==> src/rtl/snoop_bus_arbiter.sv <==
// Snoop bus arbiter: grants one cache at a time in round-robin order, broadcasts
// its snoop, collects hit/flush responses from the other caches and falls back
// to memory (with a timeout) when no cache can supply the line.
module snoop_bus_arbiter #(
  parameter int NUM_CORES   = 4,
  parameter int ADDR_W      = 32,
  parameter int DATA_W      = 32,
  parameter int MEM_TIMEOUT = 15
) (
  input  logic                        clk,
  input  logic                        reset,
  input  logic [NUM_CORES-1:0]        req,
  input  logic [2*NUM_CORES-1:0]      op_in,
  input  logic [ADDR_W*NUM_CORES-1:0] addr_in,
  input  logic [NUM_CORES-1:0]        hit_in,
  input  logic [NUM_CORES-1:0]        flush_in,
  input  logic [DATA_W*NUM_CORES-1:0] data_in,
  output logic [NUM_CORES-1:0]        grant,
  output logic                        snoop_valid,
  output logic [1:0]                  snoop_op,
  output logic [ADDR_W-1:0]           snoop_addr,
  output logic [NUM_CORES-1:0]        done,
  output logic [DATA_W-1:0]           resp_data,
  output logic                        resp_shared,
  output logic                        resp_err,
  output logic                        mem_req,
  output logic [ADDR_W-1:0]           mem_addr,
  input  logic                        mem_ack,
  input  logic [DATA_W-1:0]           mem_data
);

  localparam int IDX_W = (NUM_CORES > 1) ? $clog2(NUM_CORES) : 1;
  localparam int CNT_W = $clog2(MEM_TIMEOUT + 1);

  localparam logic [1:0] OP_UPGR = 2'b01;
  localparam logic [1:0] OP_NONE = 2'b11;

  typedef enum logic [2:0] {
    S_IDLE,
    S_SNOOP,
    S_RESP,
    S_MEM,
    S_DONE
  } state_t;

  state_t                r_state;
  logic [IDX_W-1:0]      r_lastGrant;
  logic [IDX_W-1:0]      r_curIdx;
  logic [NUM_CORES-1:0]  r_grant;
  logic                  r_snoopValid;
  logic [1:0]            r_snoopOp;
  logic [ADDR_W-1:0]     r_snoopAddr;
  logic [NUM_CORES-1:0]  r_done;
  logic [DATA_W-1:0]     r_respData;
  logic                  r_respShared;
  logic                  r_respErr;
  logic                  r_memReq;
  logic [ADDR_W-1:0]     r_memAddr;
  logic [CNT_W-1:0]      r_memCnt;

  logic                  w_found;
  logic [IDX_W-1:0]      w_nextIdx;
  logic [IDX_W:0]        w_cand;
  logic [1:0]            w_reqOp;
  logic [ADDR_W-1:0]     w_reqAddr;
  logic [NUM_CORES-1:0]  w_hitOthers;
  logic [NUM_CORES-1:0]  w_flushOthers;
  logic [IDX_W-1:0]      w_flushIdx;
  logic                  w_multiFlush;
  logic [DATA_W-1:0]     w_flushData;

  assign grant       = r_grant;
  assign snoop_valid = r_snoopValid;
  assign snoop_op    = r_snoopOp;
  assign snoop_addr  = r_snoopAddr;
  assign done        = r_done;
  assign resp_data   = r_respData;
  assign resp_shared = r_respShared;
  assign resp_err    = r_respErr;
  assign mem_req     = r_memReq;
  assign mem_addr    = r_memAddr;

  // Round-robin search: first requesting core starting one past the last winner.
  always_comb begin
    w_found   = 1'b0;
    w_nextIdx = '0;
    w_cand    = '0;
    for (int i = 0; i < NUM_CORES; i++) begin
      w_cand = {1'b0, r_lastGrant} + (IDX_W+1)'(i + 1);
      if (w_cand >= (IDX_W+1)'(NUM_CORES)) begin
        w_cand = w_cand - (IDX_W+1)'(NUM_CORES);
      end
      if (!w_found && req[w_cand[IDX_W-1:0]]) begin
        w_found   = 1'b1;
        w_nextIdx = w_cand[IDX_W-1:0];
      end
    end
  end

  assign w_reqOp   = op_in[2*int'(w_nextIdx) +: 2];
  assign w_reqAddr = addr_in[ADDR_W*int'(w_nextIdx) +: ADDR_W];

  // The requester never answers its own snoop, so mask it out of the responses.
  assign w_hitOthers   = hit_in & ~r_grant;
  assign w_flushOthers = flush_in & ~r_grant;
  assign w_multiFlush  = (w_flushOthers & (w_flushOthers - NUM_CORES'(1))) != '0;

  // Lowest-index flushing core supplies the data when several flush at once.
  always_comb begin
    w_flushIdx = '0;
    for (int i = NUM_CORES - 1; i >= 0; i--) begin
      if (w_flushOthers[i]) begin
        w_flushIdx = IDX_W'(i);
      end
    end
  end

  assign w_flushData = data_in[DATA_W*int'(w_flushIdx) +: DATA_W];

  // Transaction FSM with all bus-visible outputs registered.
  always_ff @(posedge clk or negedge reset) begin
    if (!reset) begin
      r_state      <= S_IDLE;
      r_lastGrant  <= IDX_W'(NUM_CORES - 1);
      r_curIdx     <= '0;
      r_grant      <= '0;
      r_snoopValid <= 1'b0;
      r_snoopOp    <= '0;
      r_snoopAddr  <= '0;
      r_done       <= '0;
      r_respData   <= '0;
      r_respShared <= 1'b0;
      r_respErr    <= 1'b0;
      r_memReq     <= 1'b0;
      r_memAddr    <= '0;
      r_memCnt     <= '0;
    end else begin
      r_done <= '0;
      case (r_state)
        S_IDLE: begin
          if (w_found) begin
            r_grant      <= NUM_CORES'(1) << w_nextIdx;
            r_curIdx     <= w_nextIdx;
            r_snoopOp    <= w_reqOp;
            r_snoopAddr  <= w_reqAddr;
            r_respData   <= '0;
            r_respShared <= 1'b0;
            r_respErr    <= 1'b0;
            if (w_reqOp == OP_NONE) begin
              r_state <= S_DONE;
            end else begin
              r_snoopValid <= 1'b1;
              r_state      <= S_SNOOP;
            end
          end
        end
        S_SNOOP: begin
          r_snoopValid <= 1'b0;
          r_state      <= S_RESP;
        end
        S_RESP: begin
          r_respShared <= |w_hitOthers;
          if (r_snoopOp == OP_UPGR) begin
            r_respData <= '0;
            r_done     <= r_grant;
            r_state    <= S_DONE;
          end else if (|w_flushOthers) begin
            r_respData <= w_flushData;
            r_respErr  <= w_multiFlush;
            r_done     <= r_grant;
            r_state    <= S_DONE;
          end else begin
            r_memReq  <= 1'b1;
            r_memAddr <= r_snoopAddr;
            r_memCnt  <= '0;
            r_state   <= S_MEM;
          end
        end
        S_MEM: begin
          if (mem_ack) begin
            r_respData <= mem_data;
            r_memReq   <= 1'b0;
            r_memAddr  <= '0;
            r_done     <= r_grant;
            r_state    <= S_DONE;
          end else if (r_memCnt == CNT_W'(MEM_TIMEOUT - 1)) begin
            r_respErr  <= 1'b1;
            r_respData <= '0;
            r_memReq   <= 1'b0;
            r_memAddr  <= '0;
            r_done     <= r_grant;
            r_state    <= S_DONE;
          end else begin
            r_memCnt <= r_memCnt + CNT_W'(1);
          end
        end
        S_DONE: begin
          r_grant     <= '0;
          r_lastGrant <= r_curIdx;
          r_memCnt    <= '0;
          r_state     <= S_IDLE;
        end
        default: begin
          r_state <= S_IDLE;
        end
      endcase
    end
  end

endmodule

==> config.mk <==
export PLATFORM = asap7
export DESIGN_NAME = snoop_bus_arbiter
export DESIGN_NICKNAME = d
export VERILOG_FILES = /design/src/rtl/snoop_bus_arbiter.sv
export SDC_FILE = /design/constraint.sdc
export NUM_CORES = 1
export LEC_CHECK = 0
export BUFFER_PORTS_ARGS = -buffer_cell BUFx2_ASAP7_75t_R
export CORE_MARGIN = 1
export CORE_UTILIZATION = 45
export CORNER = TC
export CTS_BUF_LIST = BUFx4_ASAP7_75t_R BUFx8_ASAP7_75t_R
export CTS_CLUSTER_DIAMETER = 20
export DETAILED_ROUTE_END_ITERATION = 6
export PLACE_DENSITY = 0.8
export SLEW_MARGIN = 20
export SYNTH_ARGS = -nofsm -noshare
export SYNTH_HDL_FRONTEND = slang
export SYNTH_SLANG_ARGS = --single-unit
==> constraint.sdc <==
# times in ps, capacitances in fF
create_clock -name clk -period 310 [get_ports clk]
set_input_delay 0 -clock clk [delete_from_list [all_inputs] [get_ports clk]]
set_output_delay 0 -clock clk [all_outputs]
set_load 3 [all_outputs]
==> asap7_excerpts/config.mk <==
# From asap7/config.mk (excerpt)
# A value set with ?= is a default, which the design's own settings replace.
export DONT_USE_CELLS          = *x1p*_ASAP7* *xp*_ASAP7*
export DONT_USE_CELLS          += SDF* ICG*
export IO_PLACER_H             ?= M4
export IO_PLACER_V             ?= M5
export MIN_ROUTING_LAYER       ?= M2
export MIN_CLK_ROUTING_LAYER   ?= M4
export MAX_ROUTING_LAYER       ?= M7
==> asap7_excerpts/tech.lef <==
# From asap7/lef/asap7_tech_1x_201209.lef (excerpt)
LAYER M1
  TYPE ROUTING ;
  DIRECTION VERTICAL ;
  PITCH 0.036 ;
  WIDTH 0.018 ;
END M1
LAYER M2
  TYPE ROUTING ;
  DIRECTION HORIZONTAL ;
  WIDTH 0.018 ;
  PITCH 0.045 0.036 ;
END M2
LAYER M3
  TYPE ROUTING ;
  DIRECTION VERTICAL ;
  PITCH 0.036 ;
  WIDTH 0.018 ;
END M3
LAYER M4
  TYPE ROUTING ;
  DIRECTION HORIZONTAL ;
  PITCH 0.048 ;
  WIDTH 0.024 ;
END M4
LAYER M5
  TYPE ROUTING ;
  DIRECTION VERTICAL ;
  PITCH 0.048 ;
  WIDTH 0.024 ;
END M5
LAYER M6
  TYPE ROUTING ;
  DIRECTION HORIZONTAL ;
  PITCH 0.064 ;
  WIDTH 0.032 ;
END M6
LAYER M7
  TYPE ROUTING ;
  DIRECTION VERTICAL ;
  PITCH 0.064 ;
  WIDTH 0.032 ;
  TYPE ROUTING ;
  DIRECTION VERTICAL ;
END M7
# From asap7/lef/asap7sc7p5t_28_R_1x_220121a.lef (excerpt)
SITE asap7sc7p5t
  CLASS CORE ;
  SIZE 0.054 BY 0.270 ;
END asap7sc7p5t
==> asap7_excerpts/setRC.tcl <==
# From asap7/setRC.tcl (excerpt)
# kohm/um and fF/um, for estimates until the routed wires are extracted.
set_layer_rc -layer M2 -resistance 4.62311E-02 -capacitance 1.84542E-01
set_layer_rc -layer M3 -resistance 3.63251E-02 -capacitance 1.53955E-01
set_layer_rc -layer M4 -resistance 2.03083E-02 -capacitance 1.89434E-01
set_layer_rc -layer M5 -resistance 1.93005E-02 -capacitance 1.71593E-01
set_layer_rc -layer M6 -resistance 1.18619E-02 -capacitance 1.76146E-01
set_layer_rc -layer M7 -resistance 1.25311E-02 -capacitance 1.47030E-01
set_wire_rc -signal -resistance 3.23151E-02 -capacitance 1.73323E-01
set_wire_rc -clock -resistance 5.13971E-02 -capacitance 1.44549E-01
==> asap7_excerpts/cells.lib <==
/* An excerpt, not the whole library; the values are those that the flow read. Cells: for some kinds
   of gate, the type with the most total area after synthesis of the first run. It also covers part
   of the worst setup path after synthesis of the first run. Some of that path's arcs have their
   delay table, with only the index points near the path's slews and loads. Where several tables fit
   an arc's edges, the slowest sets its delay; tables that set no delay on this path are left out.
   Further tables are examples, with their first few index points only. All files have the units and
   conditions of the first. Everything else is left out. */
/* asap7/lib/NLDM/asap7sc7p5t_AO_RVT_TT_nldm_211120.lib.gz */
library (asap7sc7p5t_AO_RVT_TT_nldm_211120) {
  delay_model : table_lookup;
  capacitive_load_unit (1,ff);
  leakage_power_unit : "1pW";
  time_unit : "1ps";
  voltage_unit : "1V";
  nom_temperature : 25;
  nom_voltage : 0.7;
  operating_conditions (PVT_0P7V_25C) {
    process : 1;
    temperature : 25;
    voltage : 0.7;
  }
  lu_table_template (delay_template_7x7_x1) {
    variable_1 : input_net_transition;
    variable_2 : total_output_net_capacitance;
  }
  power_lut_template (power_template_7x7_x1) {
    variable_1 : input_transition_time;
    variable_2 : total_output_net_capacitance;
  }
  cell (AO21x1_ASAP7_75t_R) {
    area : 0.08748;
    leakage_power () {
      value : 121.333;
    }
    pin (Y) {
      direction : output;
      function : "(A1 * A2) + (B)";
      internal_power () {
        related_pin : "B";
        when : "(!A1 * !A2)";
        rise_power (power_template_7x7_x1) {
          index_1 ("5, 10");
          index_2 ("0.72, 1.44, 2.88");
          values ( \
            "0.101072, 0.105126, 0.108445", \
            "0.096912, 0.100737, 0.104178" \
          );
        }
      }
    }
    pin (A1) {
      direction : input;
      capacitance : 0.556025;
      rise_capacitance : 0.556025;
      fall_capacitance : 0.547479;
    }
    pin (A2) {
      direction : input;
      capacitance : 0.57002;
      rise_capacitance : 0.57002;
      fall_capacitance : 0.56961;
    }
    pin (B) {
      direction : input;
      capacitance : 0.570737;
      rise_capacitance : 0.56451;
      fall_capacitance : 0.570737;
    }
  }
  cell (AO221x1_ASAP7_75t_R) {
    area : 0.1458;
    pin (Y) {
      direction : output;
      function : "(A1 * A2) + (B1 * B2) + (C)";
      timing () {
        related_pin : "C";
        timing_sense : positive_unate;
        timing_type : combinational;
        when : "(A1 * !A2 * B1 * !B2)";
        cell_fall (delay_template_7x7_x1) {
          index_1 ("5, 10, 20");
          index_2 ("0.72, 1.44");
          values ( \
            "29.3357, 32.9187", \
            "30.5744, 34.1732", \
            "33.0316, 36.6469" \
          );
        }
      }
    }
    pin (A1) {
      direction : input;
      capacitance : 0.47191;
      rise_capacitance : 0.464921;
      fall_capacitance : 0.47191;
    }
    pin (A2) {
      direction : input;
      capacitance : 0.437606;
      rise_capacitance : 0.435392;
      fall_capacitance : 0.437606;
    }
    pin (B1) {
      direction : input;
      capacitance : 0.517836;
      rise_capacitance : 0.517645;
      fall_capacitance : 0.517836;
    }
    pin (B2) {
      direction : input;
      capacitance : 0.484954;
      rise_capacitance : 0.484954;
      fall_capacitance : 0.479405;
    }
    pin (C) {
      direction : input;
      capacitance : 0.481658;
      rise_capacitance : 0.475252;
      fall_capacitance : 0.481658;
    }
  }
}
/* asap7/lib/NLDM/asap7sc7p5t_OA_RVT_TT_nldm_211120.lib.gz */
library (asap7sc7p5t_OA_RVT_TT_nldm_211120) {
  lu_table_template (delay_template_7x7_x1) {
    variable_1 : input_net_transition;
    variable_2 : total_output_net_capacitance;
  }
  cell (OA21x2_ASAP7_75t_R) {
    area : 0.10206;
    pin (Y) {
      direction : output;
      function : "(A1 * B) + (A2 * B)";
      timing () {
        related_pin : "B";
        timing_sense : positive_unate;
        timing_type : combinational;
        when : "(A1 * !A2)";
        cell_fall (delay_template_7x7_x1) {
          index_1 ("10, 20");
          index_2 ("1.44, 2.88");
          values ( \
            "18.7101, 21.695", \
            "22.3075, 25.2924" \
          );
        }
      }
    }
    pin (A1) {
      direction : input;
      capacitance : 0.554684;
      rise_capacitance : 0.547145;
      fall_capacitance : 0.554684;
    }
    pin (A2) {
      direction : input;
      capacitance : 0.584891;
      rise_capacitance : 0.583924;
      fall_capacitance : 0.584891;
    }
    pin (B) {
      direction : input;
      capacitance : 0.572654;
      rise_capacitance : 0.572654;
      fall_capacitance : 0.565111;
    }
  }
}
/* asap7/lib/NLDM/asap7sc7p5t_SEQ_RVT_TT_nldm_220123.lib */
library (asap7sc7p5t_SEQ_RVT_TT_nldm_220123) {
  power_lut_template (passive_power_template_7x1) {
    variable_1 : input_transition_time;
  }
  cell (DFFASRHQNx1_ASAP7_75t_R) {
    area : 0.37908;
    leakage_power () {
      value : 288.555;
    }
    pin (QN) {
      direction : output;
      function : "IQN";
    }
    pin (CLK) {
      direction : input;
      capacitance : 0.462899;
      rise_capacitance : 0.462899;
      fall_capacitance : 0.461096;
      internal_power () {
        when : "(!D * !RESETN * !SETN * !QN)";
        rise_power (passive_power_template_7x1) {
          index_1 ("5, 10, 20");
          values ( \
            "0.267014, 0.264108, 0.259228" \
          );
        }
      }
    }
    pin (D) {
      direction : input;
      capacitance : 0.561679;
      rise_capacitance : 0.561679;
      fall_capacitance : 0.558755;
    }
    pin (RESETN) {
      direction : input;
      capacitance : 0.73979;
      rise_capacitance : 0.73979;
      fall_capacitance : 0.737324;
    }
    pin (SETN) {
      direction : input;
      capacitance : 1.07945;
      rise_capacitance : 1.07724;
      fall_capacitance : 1.07945;
    }
    ff (IQN,IQNN) {
      clear : "!SETN";
      clocked_on : "CLK";
      next_state : "!D";
      preset : "!RESETN";
    }
  }
}
/* asap7/lib/NLDM/asap7sc7p5t_SIMPLE_RVT_TT_nldm_211120.lib.gz */
library (asap7sc7p5t_SIMPLE_RVT_TT_nldm_211120) {
  lu_table_template (delay_template_7x7_x1) {
    variable_1 : input_net_transition;
    variable_2 : total_output_net_capacitance;
  }
  cell (AND2x4_ASAP7_75t_R) {
    area : 0.1458;
    pin (Y) {
      direction : output;
      function : "(A * B)";
      timing () {
        related_pin : "A";
        timing_sense : positive_unate;
        timing_type : combinational;
        cell_fall (delay_template_7x7_x1) {
          index_1 ("5, 10");
          index_2 ("2.88, 5.76, 11.52");
          values ( \
            "19.2919, 22.3736, 27.6542", \
            "21.0385, 24.1266, 29.4089" \
          );
        }
      }
    }
    pin (A) {
      direction : input;
      capacitance : 1.02282;
      rise_capacitance : 1.02282;
      fall_capacitance : 1.00014;
    }
    pin (B) {
      direction : input;
      capacitance : 0.986417;
      rise_capacitance : 0.98545;
      fall_capacitance : 0.986417;
    }
  }
  cell (NAND2x1_ASAP7_75t_R) {
    area : 0.08748;
    leakage_power () {
      value : 91.2355;
    }
    pin (Y) {
      direction : output;
      function : "(!A) + (!B)";
    }
    pin (A) {
      direction : input;
      capacitance : 0.990183;
      rise_capacitance : 0.990183;
      fall_capacitance : 0.953971;
    }
    pin (B) {
      direction : input;
      capacitance : 0.990331;
      rise_capacitance : 0.988843;
      fall_capacitance : 0.990331;
    }
  }
  cell (OR5x2_ASAP7_75t_R) {
    area : 0.13122;
    pin (Y) {
      direction : output;
      function : "(A) + (B) + (C) + (D) + (E)";
      timing () {
        related_pin : "D";
        timing_sense : positive_unate;
        timing_type : combinational;
        cell_fall (delay_template_7x7_x1) {
          index_1 ("5, 10, 20");
          index_2 ("1.44, 2.88, 5.76");
          values ( \
            "54.9204, 60.1338, 68.2221", \
            "56.1176, 61.313, 69.4385", \
            "58.1499, 63.3623, 71.4541" \
          );
        }
      }
    }
    pin (A) {
      direction : input;
      capacitance : 0.517105;
      rise_capacitance : 0.517105;
      fall_capacitance : 0.514961;
    }
    pin (B) {
      direction : input;
      capacitance : 0.469478;
      rise_capacitance : 0.457891;
      fall_capacitance : 0.469478;
    }
    pin (C) {
      direction : input;
      capacitance : 0.467634;
      rise_capacitance : 0.455843;
      fall_capacitance : 0.467634;
    }
    pin (D) {
      direction : input;
      capacitance : 0.469152;
      rise_capacitance : 0.456559;
      fall_capacitance : 0.469152;
    }
    pin (E) {
      direction : input;
      capacitance : 0.506193;
      rise_capacitance : 0.492703;
      fall_capacitance : 0.506193;
    }
  }
}
* After elaboration in Yosys (flattened, before gate mapping) *
Index checks and enable logic that the tools add are counted.

cells by class
  reductions and logical operators = 25
  bitwise logic cells = 4
  eq/ne operators = 17
  add/subtract/negate cells = 10
  order comparisons = 8
  muxes and demuxes = 68
  shifts and indexed selects = 4

operators with widths
  cell                   count
  $mux W32               8
  $shiftx A128 B8 Y32    2
  $pmux W32 S3           1
  $pmux W32 S2           1
  $mux W4                9
  $mux W2                12
  $mux W1                19
  $mux W3                6
  $ne A2 B2 Y1 const B   8
  $pmux W4 S2            2
  $and A4 B4 Y4          3
  $ge A3 B3 Y1 const B   4
  $lt A2 B3 Y1 const B   4
  $pmux W3 S4            1
  $pmux W4 S3            1
  $bmux W1 S2            4
  $reduce_and A2 Y1      4
  $reduce_and A4 Y1      2
  $reduce_bool A2 Y1     4
  $reduce_or A4 Y1       2
  $shiftx A8 B4 Y2       1
  $sub A2 B1 Y2 const B  4
  $add A2 B2 Y3 const B  2
  $eq A3 B2 Y1 const B   2
  other kinds (22)       30

word-level totals
  bits in registers = 121
  logic and storage cells = 150

* Depth between registers and ports, before layout *
Gate-level depths: netlist of the first run.

  depth after elaboration = 20
  mapped depth = 10
  depth with buffers taken out = 7

* Least setup slack after synthesis of the first run *
No wires, ideal clock.

  path kind = flip-flop to flip-flop
  from = reg r_grant[2] (netlist: grant[2])
  to = reg r_respData[10] (netlist: resp_data[10])
  library setup time = 8.4 ps
  clock period less this slack = 321.3 ps
  required time = 301.6 ps
  stages on the path, launching flop included = 10
  slack = -11.3 ps
  arrival = 312.9 ps
  cell sequence = DFFASRHQNx1 > AO22x2 > BUFx6f > INVx2 > AND2x4 > AND2x4 > OR5x2 > BUFx6f > AO221x1 > OA21x2

between the ends
  longest elaborated chain between the ends = 9
  elaborated cells on any way between the ends = 12

RTL lines
  element                 line  text
  start, declared         49    logic [NUM_CORES-1:0] r_grant;
  start signal, assigned  142   r_grant <= NUM_CORES'(1) << w_nextIdx;
  $not A4 Y4 (*)          105   assign w_flushOthers = flush_in & ~r_grant;
  $and A4 B4 Y4 (*)       105
  $mux W2 (3 in a row)    112   if (w_flushOthers[i]) begin
  $shiftx A128 B8 Y32     118   assign w_flushData = data_in[DATA_W*int'(w_flushIdx) +: DATA_W];
  $mux W32                167   end else if (|w_flushOthers) begin
  $mux W32                163   if (r_snoopOp == OP_UPGR) begin
  $pmux W32 S3            139   case (r_state)
  end signal, assigned    168   r_respData <= w_flushData;
  end signal, assigned    181   r_respData <= mem_data;
  end, declared           54    logic [DATA_W-1:0] r_respData;

Every way passes the cells marked *; elsewhere a longest branch is shown, timed or not. The select of a mux whose other input is x is not followed.
A chain may end at the register's enable or synchronous reset.

* Final worst setup path of the first run *
  from = reg r_lastGrant[1]
  to = reg r_snoopAddr[5] (netlist: snoop_addr[5])

between the ends
  longest elaborated chain between the ends = 16
  elaborated cells on any way between the ends = 40

RTL lines
  element                                                   line    text
  start, declared                                           47      logic [IDX_W-1:0] r_lastGrant;
  start signal, assigned                                    124     r_lastGrant <= IDX_W'(NUM_CORES - 1);
  start signal, assigned                                    199     r_lastGrant <= r_curIdx;
  $add A2 B1 Y3                                             89      w_cand = {1'b0, r_lastGrant} + (IDX_W+1)'(i + 1);
  $ge A3 B3 Y1 or $sub A2 B1 Y2 (tied branches)             90, 91
  $mux W2                                                   90      if (w_cand >= (IDX_W+1)'(NUM_CORES)) begin
  $bmux W1 S2                                               93      if (!w_found && req[w_cand[IDX_W-1:0]]) begin
  $mux W1 (implied by the code)                             93
  $mux W1                                                   93
  $logic_not A1 Y1                                          93
  $logic_and A1 B1 Y1                                       93
  $mux W1                                                   93
  $logic_not A1 Y1                                          93
  $logic_and A1 B1 Y1                                       93
  $mux W1                                                   93
  $logic_not A1 Y1                                          93
  $logic_and A1 B1 Y1                                       93
  $mux W2 or $mux W1 (tied branches)                        93
  $shiftx A128 B8 Y32 or $reduce_and A2 Y1 (tied branches)  -
  end signal, assigned                                      145     r_snoopAddr <= w_reqAddr;
  end, declared                                             52      logic [ADDR_W-1:0] r_snoopAddr;

Several ways; a longest one is shown, not always the timed one. The select of a mux whose other input is x is not followed.

* Use of the excerpt's cells after synthesis of the first run *
cells by type
  library cell      count  total area (um2)
  DFFASRHQNx1       121    45.869
  AO21x1            142    12.422
  NAND2x1           82     7.173
  AO221x1           34     4.957
  OA21x2            43     4.389
  AND2x4            2      0.292
  OR5x2             1      0.131
  other types (29)  471    41.990
  total             896    117.223

* Slew, load and delay along the worst setup path after synthesis of the first run *
No wires, ideal clock.

start of the path
  path kind = flip-flop to flip-flop
  launch clock arrival = 0.0 ps

arc by arc
  library cell  pins     transitions  input slew (ps)  output load (fF)  cell delay (ps)  arrival at the output (ps)
  DFFASRHQNx1   CLK->QN  rise->rise   0.0              4.55              71.4             71.4
  AO22x2        B2->Y    rise->rise   53.2             1.20              33.3             104.7
  BUFx6f        A->Y     rise->rise   12.7             6.86              20.5             125.3
  INVx2         A->Y     rise->fall   14.4             1.88              9.2              134.4
  AND2x4        A->Y     fall->fall   9.7              2.54              20.6             155.0
  AND2x4        A->Y     fall->fall   9.3              1.05              18.8             173.9
  OR5x2         D->Y     fall->fall   6.8              4.57              65.3             239.2
  BUFx6f        A->Y     fall->fall   31.8             4.82              26.3             265.5
  AO221x1       C->Y     fall->fall   10.9             0.57              30.0             295.6
  OA21x2        B->Y     fall->fall   11.2             0.56              17.3             312.9

at the end point
  arrival = 312.9 ps
  required time = 301.6 ps
  slack = -11.3 ps

==> results.rst, run 1 <==
.. list-table::
   :header-rows: 1

   * - Metric
     - Value
   * - Minimum period implied by the final worst setup slack
     - 338 ps
   * - Async set-or-reset flop fraction in the synthesized netlist
     - 100%
   * - Mean post-synth cell area
     - 0.131 um2
   * - Number of inserted filler cells in the final layout
     - 1038
   * - Crit. End Element
     - flop
   * - Synth top area cells
     - DFFASRHQNx1 (39%), AO21x1 (11%), NAND2x1 (6.1%)
   * - Aggregate global routing overflow
     - 0
   * - Failing checks
     - setup timing
   * - Area growth from synthesis to layout
     - 68.8%
   * - Skew final
     - slightly above 6 ps
   * - Area enclosed by the die boundary
     - 329 um2
   * - Final antenna-violating net count
     - 0
   * - Placed Cells incl. Taps
     - 1553
   * - Maximum fanout along the worst path
     - 8
   * - Number of levels in the clock H-tree
     - 4
   * - Area fraction of the dominant cell type after synthesis
     - 39.1%
   * - Clock latency at the later pin of the worst-skew pair
     - 80 ps
   * - Post-DP HPWL
     - 3310 um
   * - Vias after detailed routing
     - roughly 15000
   * - Final cycle utilization of the critical path
     - 109%
   * - Routed via count divided by cell count
     - around 7.2
   * - Top_reg_cell synth
     - DFFASRHQNx1
   * - Sinks on Clock Net
     - 121
   * - Cell with the most instances after synthesis
     - AO21x1
   * - IO Pins
     - roughly 420
   * - Final estimated routing congestion in global placement
     - between 0.6 and 0.7
   * - Number of max-slew violations in the final report
     - 0
   * - Placed Area
     - around 160 um2
   * - IR drop worst, VDD
     - 0.00844 V
   * - Wire length of the first global-routing pass
     - 7040 um
   * - TritonCTS clock tree
     - done
   * - Length of routed M4 wiring
     - 927 um
   * - #FFs+latches synth
     - 121
   * - Worst slew margin relative to its limit
     - 59.0%
   * - Post-detailed-route wirelength per cell
     - about 2.6 um
   * - Worst Setup Path Type
     - reg -> reg
   * - M3 wirelength from detailed routing
     - 2490 um
   * - Leading post-synthesis cells by instance count
     - AO21x1 (142), INVx1 (125), DFFASRHQNx1 (121), NAND2x1 (82), AND2x2 (76)
   * - Number of port buffers
     - 420
   * - Clock input transition at the sequential cells of the worst setup and hold paths
     - 17 ps
   * - Yosys top cell by area
     - DFFASRHQNx1
   * - Yosys cell types
     - 36
   * - Row count
     - 59
   * - Area of the placeable core
     - 256 um2
   * - Post-route worst hold slack
     - 1.90 ps
   * - Synth warnings
     - 1
   * - Upper clock frequency limit
     - 2960 MHz
   * - Fraction of layout cells with a size suffix above 1
     - between 50% and 60%
   * - Worst Path Required
     - 369 ps
   * - Unrepaired setup endpoints after global routing
     - true
   * - Post-detailed-routing wire length
     - 5210 um
   * - Number of nets at the end of the flow
     - between 2000 and 2500
   * - Cell count after synthesis
     - about 900
   * - Netlist area before placement
     - 117 um2
   * - Number of iterations in the first detailed-routing pass
     - 4
   * - Startpoint kind of the worst setup timing path
     - flop
   * - Maximum buffer depth of the clock tree
     - 2
   * - Total routed wire length on the M2 layer
     - 1280 um
   * - Largest net degree at the start of global routing
     - just over 50
   * - Final sum of negative setup slack
     - -986 ps
   * - Drc violations
     - 0
   * - Signal arrival time at the worst endpoint
     - ~400 ps
   * - Number of buffers added by the clock tree synthesis step
     - 17
   * - Share of synthesized area occupied by flip-flops and latches
     - slightly below 40%
   * - Result of the run
     - complete, but fails checks
   * - Layout Cell Area excl Fill
     - between 150 and 200 um2
   * - Number of hold violations in the final report
     - 0
   * - Total setup violations reported at the end of the flow
     - 75
   * - Detailed Route Iter0 Violations
     - 478
   * - Die Width
     - approximately 18 um
   * - Slew @ Worst Pin
     - ~130 ps
   * - Initial core utilization
     - 45.7%
   * - Vertical extent of the die
     - 18.1 um
   * - Finished Layout Cells
     - 2009
   * - Hold crit path type
     - in -> reg
   * - Number of max-cap violations
     - 0
   * - Number of global-route vias before repair
     - 13200
   * - Power density normalized to cell area
     - between 15000 and 20000 mW/mm2
   * - Ant diodes
     - 0
   * - Master cell of the clock root buffer
     - BUFx4
   * - Setup slack of the critical path after layout
     - -28.1 ps
   * - Total track usage
     - ~17%
   * - Leak
     - 157 nW
## placed cells by master, fill, tap and decap left out, types with 13 or more instances in the layout
master,count
AOI21x1,32
OA21x2,43
AND3x1,41
NOR2x1,13
NAND2x1,79
AND2x2,55
AO221x1,33
OAI22x1,32
AO222x2,32
TIEHIx1,121
AND2x4,23
BUFx8,17
BUFx3,51
INVx1,124
BUFx6f,37
BUFx2,814
AO21x1,141
DFFASRHQNx1,121
## layout make-up
type                       count  area, um2  area share (%)
sequential                   121       45.9            23.2
multi-input combinational    576       61.5            31.1
timing repair buffer         913       71.7            36.2
clock inverter                14       1.40           0.707
inverter                     128       5.70            2.88
tie                          121       5.29            2.67
clock buffer                  18       3.08            1.55
tap                          118       3.44            1.74
## worst paths after layout
path                                             from                        end  slack (ps)  cells past startpoint
setup / recovery           r_lastGrant[1]$_DFFE_PN1P_  snoop_addr[5]$_DFFE_PN0P_         -28                     10
hold / removal                            mem_data[8]   resp_data[8]$_DFFE_PN0P_           2                      5
setup reg to reg           r_lastGrant[1]$_DFFE_PN1P_  snoop_addr[5]$_DFFE_PN0P_         -28                     10
hold reg to reg             snoop_addr[3]$_DFFE_PN0P_    mem_addr[3]$_DFFE_PN0P_          54                      1
max in group asynchronous                       reset   resp_data[6]$_DFFE_PN0P_         220                      7
min in group asynchronous                       reset   resp_data[7]$_DFFE_PN0P_          17                      6
## critical path, cell delays in order (launching register included)
cell         delay (ps)
DFFASRHQNx1          79
AND2x2               32
AO21x1               26
BUFx3                20
AOI221x1             17
BUFx6f               29
BUFx6f               24
BUFx3                19
AO21x1               21
AO222x2              26
AO21x1               21
## registers in the layout, indices dropped and copies added, names as in the netlist
name,cells
mem_req,1
r_state,3
resp_data,32
r_memCnt,4
done,4
resp_shared,1
mem_addr,32
snoop_op,2
resp_err,1
snoop_addr,32
r_curIdx,2
grant,4
snoop_valid,1
r_lastGrant,2
## power breakdown
part           switching (W)  leakage, nW  total (W)  internal (W)
sequential          0.000140         19.5   0.000850      0.000710
clock               0.000212         5.55   0.000423      0.000211
combinational        0.00120          132    0.00237       0.00118
## per-stage QoR
stage	setup slack (ps)	total power (W)	utilization, %
after CTS	-17.4	0.00344	73.6
after floorplan	-7.38	0.00235	-
after detailed placement	-15.6	0.00289	61.9
after global placement	-8.29	0.00287	61.9
final	-28.1	0.00365	77.2
after global routing	-31.6	0.00372	77.2
## cells by family (layout without fill, tap and decap cells)
family,after synthesis,count (layout),synth area share (%)
flip-flops,121,121,39.1
buffers and inverters,199,1073,9.76
AO/OA/AOI/OAI,341,341,33.3
AND/OR/NAND/NOR,234,235,17.8
other,1,121,0.0373
## metal layers
| layer | vias up | part of all wire, % | track usage (%) |
|---|---|---|---|
| M7 | - | 0.019 | 0 |
| M5 | 4 | 9.7 | 8.85 |
| M6 | 2 | 0.077 | 0 |
| M3 | 1838 | 48 | 34.4 |
| M2 | 7265 | 25 | 35.2 |
| M1 | 4966 | - | - |
| M4 | 471 | 18 | 6.37 |
## what timing repair did
action / in CTS / in global routing
setup buffers: 5 / 14
gates resized for setup: 29 / 42
endpoints found under the setup margin: 57 / 70
pin swaps: 4 / 17
endpoints found under the hold margin: 194 / 48
gates cloned: 4 / 8
hold buffers: 320 / 73
Power figures use the tool's default switching activity.
==> inputs of run 2 (changes only) <==
--- a/config.mk
+++ b/config.mk
@@ -7,13 +7,14 @@
 export LEC_CHECK = 0
 export BUFFER_PORTS_ARGS = -buffer_cell BUFx2_ASAP7_75t_R
 export CORE_MARGIN = 1
-export CORE_UTILIZATION = 45
+export CORE_UTILIZATION = 54
 export CORNER = TC
 export CTS_BUF_LIST = BUFx4_ASAP7_75t_R BUFx8_ASAP7_75t_R
 export CTS_CLUSTER_DIAMETER = 20
 export DETAILED_ROUTE_END_ITERATION = 6
-export PLACE_DENSITY = 0.8
+export PLACE_DENSITY = 0.89
 export SLEW_MARGIN = 20
 export SYNTH_ARGS = -nofsm -noshare
 export SYNTH_HDL_FRONTEND = slang
 export SYNTH_SLANG_ARGS = --single-unit
+export TNS_END_PERCENT = 50
==> constraint.sdc (replaced) <==
# times in ps, capacitances in fF
create_clock -name clk -period 410 [get_ports clk]
set_input_delay 0 -clock clk [delete_from_list [all_inputs] [get_ports clk]]
set_output_delay 0 -clock clk [all_outputs]
set_load 3 [all_outputs]
==> results.rst, run 2 (synthesis gave the netlist of run 1 again) <==
.. list-table::
   :header-rows: 1

   * - Metric
     - Value
   * - Result of the run
     - finished, final reports clean (was complete, but fails checks)
   * - Maximum fanout along the worst path
     - 33 (was 8)
   * - Leak
     - 130 nW (was 157 nW)
   * - Initial core utilization
     - 54.7% (was 45.7%)
   * - Ant diodes
     - 0 (unchanged)
   * - Number of max-cap violations
     - 0 (unchanged)
   * - Minimum period implied by the final worst setup slack
     - 399 ps (was 338 ps)
   * - Peak per-stage delay on the critical path
     - 76 ps (was 79 ps)
   * - Area of the placeable core
     - 214 um2 (was 256 um2)
   * - Number of max-slew violations in the final report
     - 0 (unchanged)
   * - Slew @ Worst Pin
     - 199 ps (was 131 ps)
   * - Unrepaired setup endpoints after global routing
     - false (was true)
   * - Number of inserted filler cells in the final layout
     - 842 (was 1038)
   * - Critical-path top delay cell
     - DFFASRHQNx1 (unchanged)
   * - Total setup violations reported at the end of the flow
     - 0 (was 75)
   * - Number of buffers added by the clock tree synthesis step
     - 17 (unchanged)
   * - Final antenna-violating net count
     - 0 (unchanged)
   * - Placed Area
     - 153 um2 (was 159 um2)
   * - Length of routed M4 wiring
     - 874 um (was 927 um)
   * - Die Width
     - 16.7 um (was 18.1 um)
   * - TritonCTS clock tree
     - done (unchanged)
   * - Number of hold violations in the final report
     - 0 (unchanged)
   * - Vias after detailed routing
     - 13400 (was 14500)
   * - Setup repair bufs after CTS
     - 0 (was 5)
   * - Startpoint kind of the worst setup timing path
     - flop (unchanged)
   * - Vertical extent of the die
     - 16.7 um (was 18.1 um)
   * - Total routed wire length on the M2 layer
     - 1120 um (was 1280 um)
   * - Commonest cells after routing, fill and taps aside
     - BUFx2 (670), AO21x1 (142), INVx1 (125) (was BUFx2 (814), AO21x1 (141), INVx1 (124))
   * - Upper clock frequency limit
     - 2510 MHz (was 2960 MHz)
   * - Ordered cell list for the critical path
     - AND2x2, AO21x1, AO221x1, BUFx3, AND2x2, AO21x1, AO222x2, BUFx2, AO21x1, BUFx2 (was AND2x2, AO21x1, BUFx3, AOI221x1, BUFx6f, BUFx6f, BUFx3, AO21x1, AO222x2, AO21x1)
   * - IO Pins
     - 421 (unchanged)
   * - Post-DP HPWL
     - 3090 um (was 3310 um)
   * - Routed via count divided by cell count
     - 7.52 (was 7.24)
   * - Number of levels in the clock H-tree
     - 4 (unchanged)
   * - Skew final
     - 4.36 ps (was 6.24 ps)
   * - Hold crit path type
     - in -> reg (unchanged)
   * - Area growth from synthesis to layout
     - 50.2% (was 68.8%)
   * - IR drop worst, VDD
     - 0.00575 V (was 0.00844 V)
   * - Number of nets at the end of the flow
     - 1971 (was 2189)
   * - Internal reg-to-reg setup slack
     - 11 ps (was -28 ps)
   * - Layout Cell Area excl Fill
     - 176 um2 (was 198 um2)
   * - Worst slew margin relative to its limit
     - 37.9% (was 59.0%)
   * - Aggregate global routing overflow
     - 0 (unchanged)
   * - Wire length of the first global-routing pass
     - 6900 um (was 7040 um)
   * - Share of the core filled with cells
     - 82.2% (was 77.2%)
   * - Overall power of the completed layout
     - 0.00272 W (was 0.00365 W)
   * - Post-route worst hold slack
     - 3.04 ps (was 1.90 ps)
   * - Area enclosed by the die boundary
     - 280 um2 (was 329 um2)
   * - Master cell of the clock root buffer
     - BUFx4 (unchanged)
   * - Total track usage
     - 19.7% (was 17.2%)
   * - Signal arrival time at the worst endpoint
     - 471 ps (was 397 ps)
   * - Detailed Route Iter0 Violations
     - 307 (was 478)
   * - Crit. End Element
     - flop (unchanged)
   * - Most common cell after layout, fill and taps aside
     - BUFx2 (unchanged)
   * - Number of iterations in the first detailed-routing pass
     - 6 (was 4)
   * - Maximum buffer depth of the clock tree
     - 2 (unchanged)
   * - Worst Path Required
     - 482 ps (was 369 ps)
   * - Drc violations
     - 0 (unchanged)
   * - Fraction of layout cells with a size suffix above 1
     - 53.9% (was 59.7%)
   * - Final estimated routing congestion in global placement
     - 0.650 (was 0.631)
   * - Clock latency at the later pin of the worst-skew pair
     - 78 ps (was 80 ps)
   * - Final cycle utilization of the critical path
     - 97.3% (was 109%)
   * - Power density normalized to cell area
     - 15500 mW/mm2 (was 18400 mW/mm2)
   * - Row count
     - 54 (was 59)
   * - Post-detailed-route wirelength per cell
     - 2.61 um (was 2.59 um)
   * - Family of cells with the greatest summed delay on the critical path
     - compound AO/OA/AOI/OAI gates (unchanged)
   * - Most repeated library cell on the critical path
     - AO21x1 (unchanged)
   * - Post-detailed-routing wire length
     - 4650 um (was 5210 um)
   * - Largest net degree at the start of global routing
     - 66 (was 51)
   * - Number of global-route vias before repair
     - 12700 (was 13200)
   * - M3 wirelength from detailed routing
     - 2220 um (was 2490 um)
   * - Final sum of negative setup slack
     - 0 ps (was -986 ps)
   * - Number of port buffers
     - 420 (unchanged)
   * - Clock input transition at the sequential cells of the worst setup and hold paths
     - 17 ps (about the same)
   * - WP buf/inv
     - 3 (was 4)
   * - Worst Setup Path Type
     - reg -> reg (unchanged)
   * - Sinks on Clock Net
     - 121 (unchanged)
[run 2: repair_timing]
item	4_1_cts	5_1_grt
endpoints found under the hold margin	140	0
hold buffers	252	0
endpoints found under the setup margin	0	21
[run 2: final timing paths]
| check | endpoint | cells after the start | startpoint |
|---|---|---|---|
| worst max-delay path | snoop_addr[7]$_DFFE_PN0P_ | 10 | r_lastGrant[1]$_DFFE_PN1P_ |
| worst min-delay path | snoop_addr[22]$_DFFE_PN0P_ | 5 | addr_in[22] |
| worst max register to register | snoop_addr[7]$_DFFE_PN0P_ | 10 | r_lastGrant[1]$_DFFE_PN1P_ |
| worst min register to register | mem_addr[15]$_DFFE_PN0P_ | 1 | snoop_addr[15]$_DFFE_PN0P_ |
| max in group asynchronous | resp_data[22]$_DFFE_PN0P_ | 6 | reset |
| min in group asynchronous | r_lastGrant[1]$_DFFE_PN1P_ | 6 | reset |
[run 2: stage by stage]
stage	std cells	worst slack (ps)
4_1_cts	1781	6.41
2_1_floorplan	1016	88.7
3_5_place_dp	1497	41.3
5_1_grt	1781	2.48
3_3_place_gp	1497	49.8
6_report	1781	11.1
[run 2: worst min-delay path: stages]
cell and delay [ps]:
BUFx2 15, AO222x2 28, BUFx2 18, AO21x1 18, BUFx2 17
[run 2: metal layers]
layer | track usage, % | vias up | part of all wire (%)
M1 | - | 4529 | -
M2 | 38.0 | 6666 | 24
M3 | 40.2 | 1781 | 48
M4 | 9.04 | 423 | 19
M5 | 9.59 | 2 | 9.3
M6 | 0 | 0 | 0.043
M7 | 0 | - | 0
[run 2: power breakdown]
part / switching [W] / internal (W)
registers: 0.000121 / 0.000538
logic: 0.000870 / 0.000859
clock network: 0.000150 / 0.000186
[run 2: layout make-up]
type | count | area [um2] | area share, %
Clock inverter | 10 | 0.802 | 0.456
Multi-Input combinational cell | 575 | 59.9 | 34.0
Clock buffer | 22 | 3.78 | 2.15
Tie cell | 121 | 5.29 | 3.01
Timing Repair Buffer | 696 | 51.6 | 29.3
Inverter | 128 | 5.67 | 3.22
Tap cell | 108 | 3.15 | 1.79
Sequential cell | 121 | 45.9 | 26.1
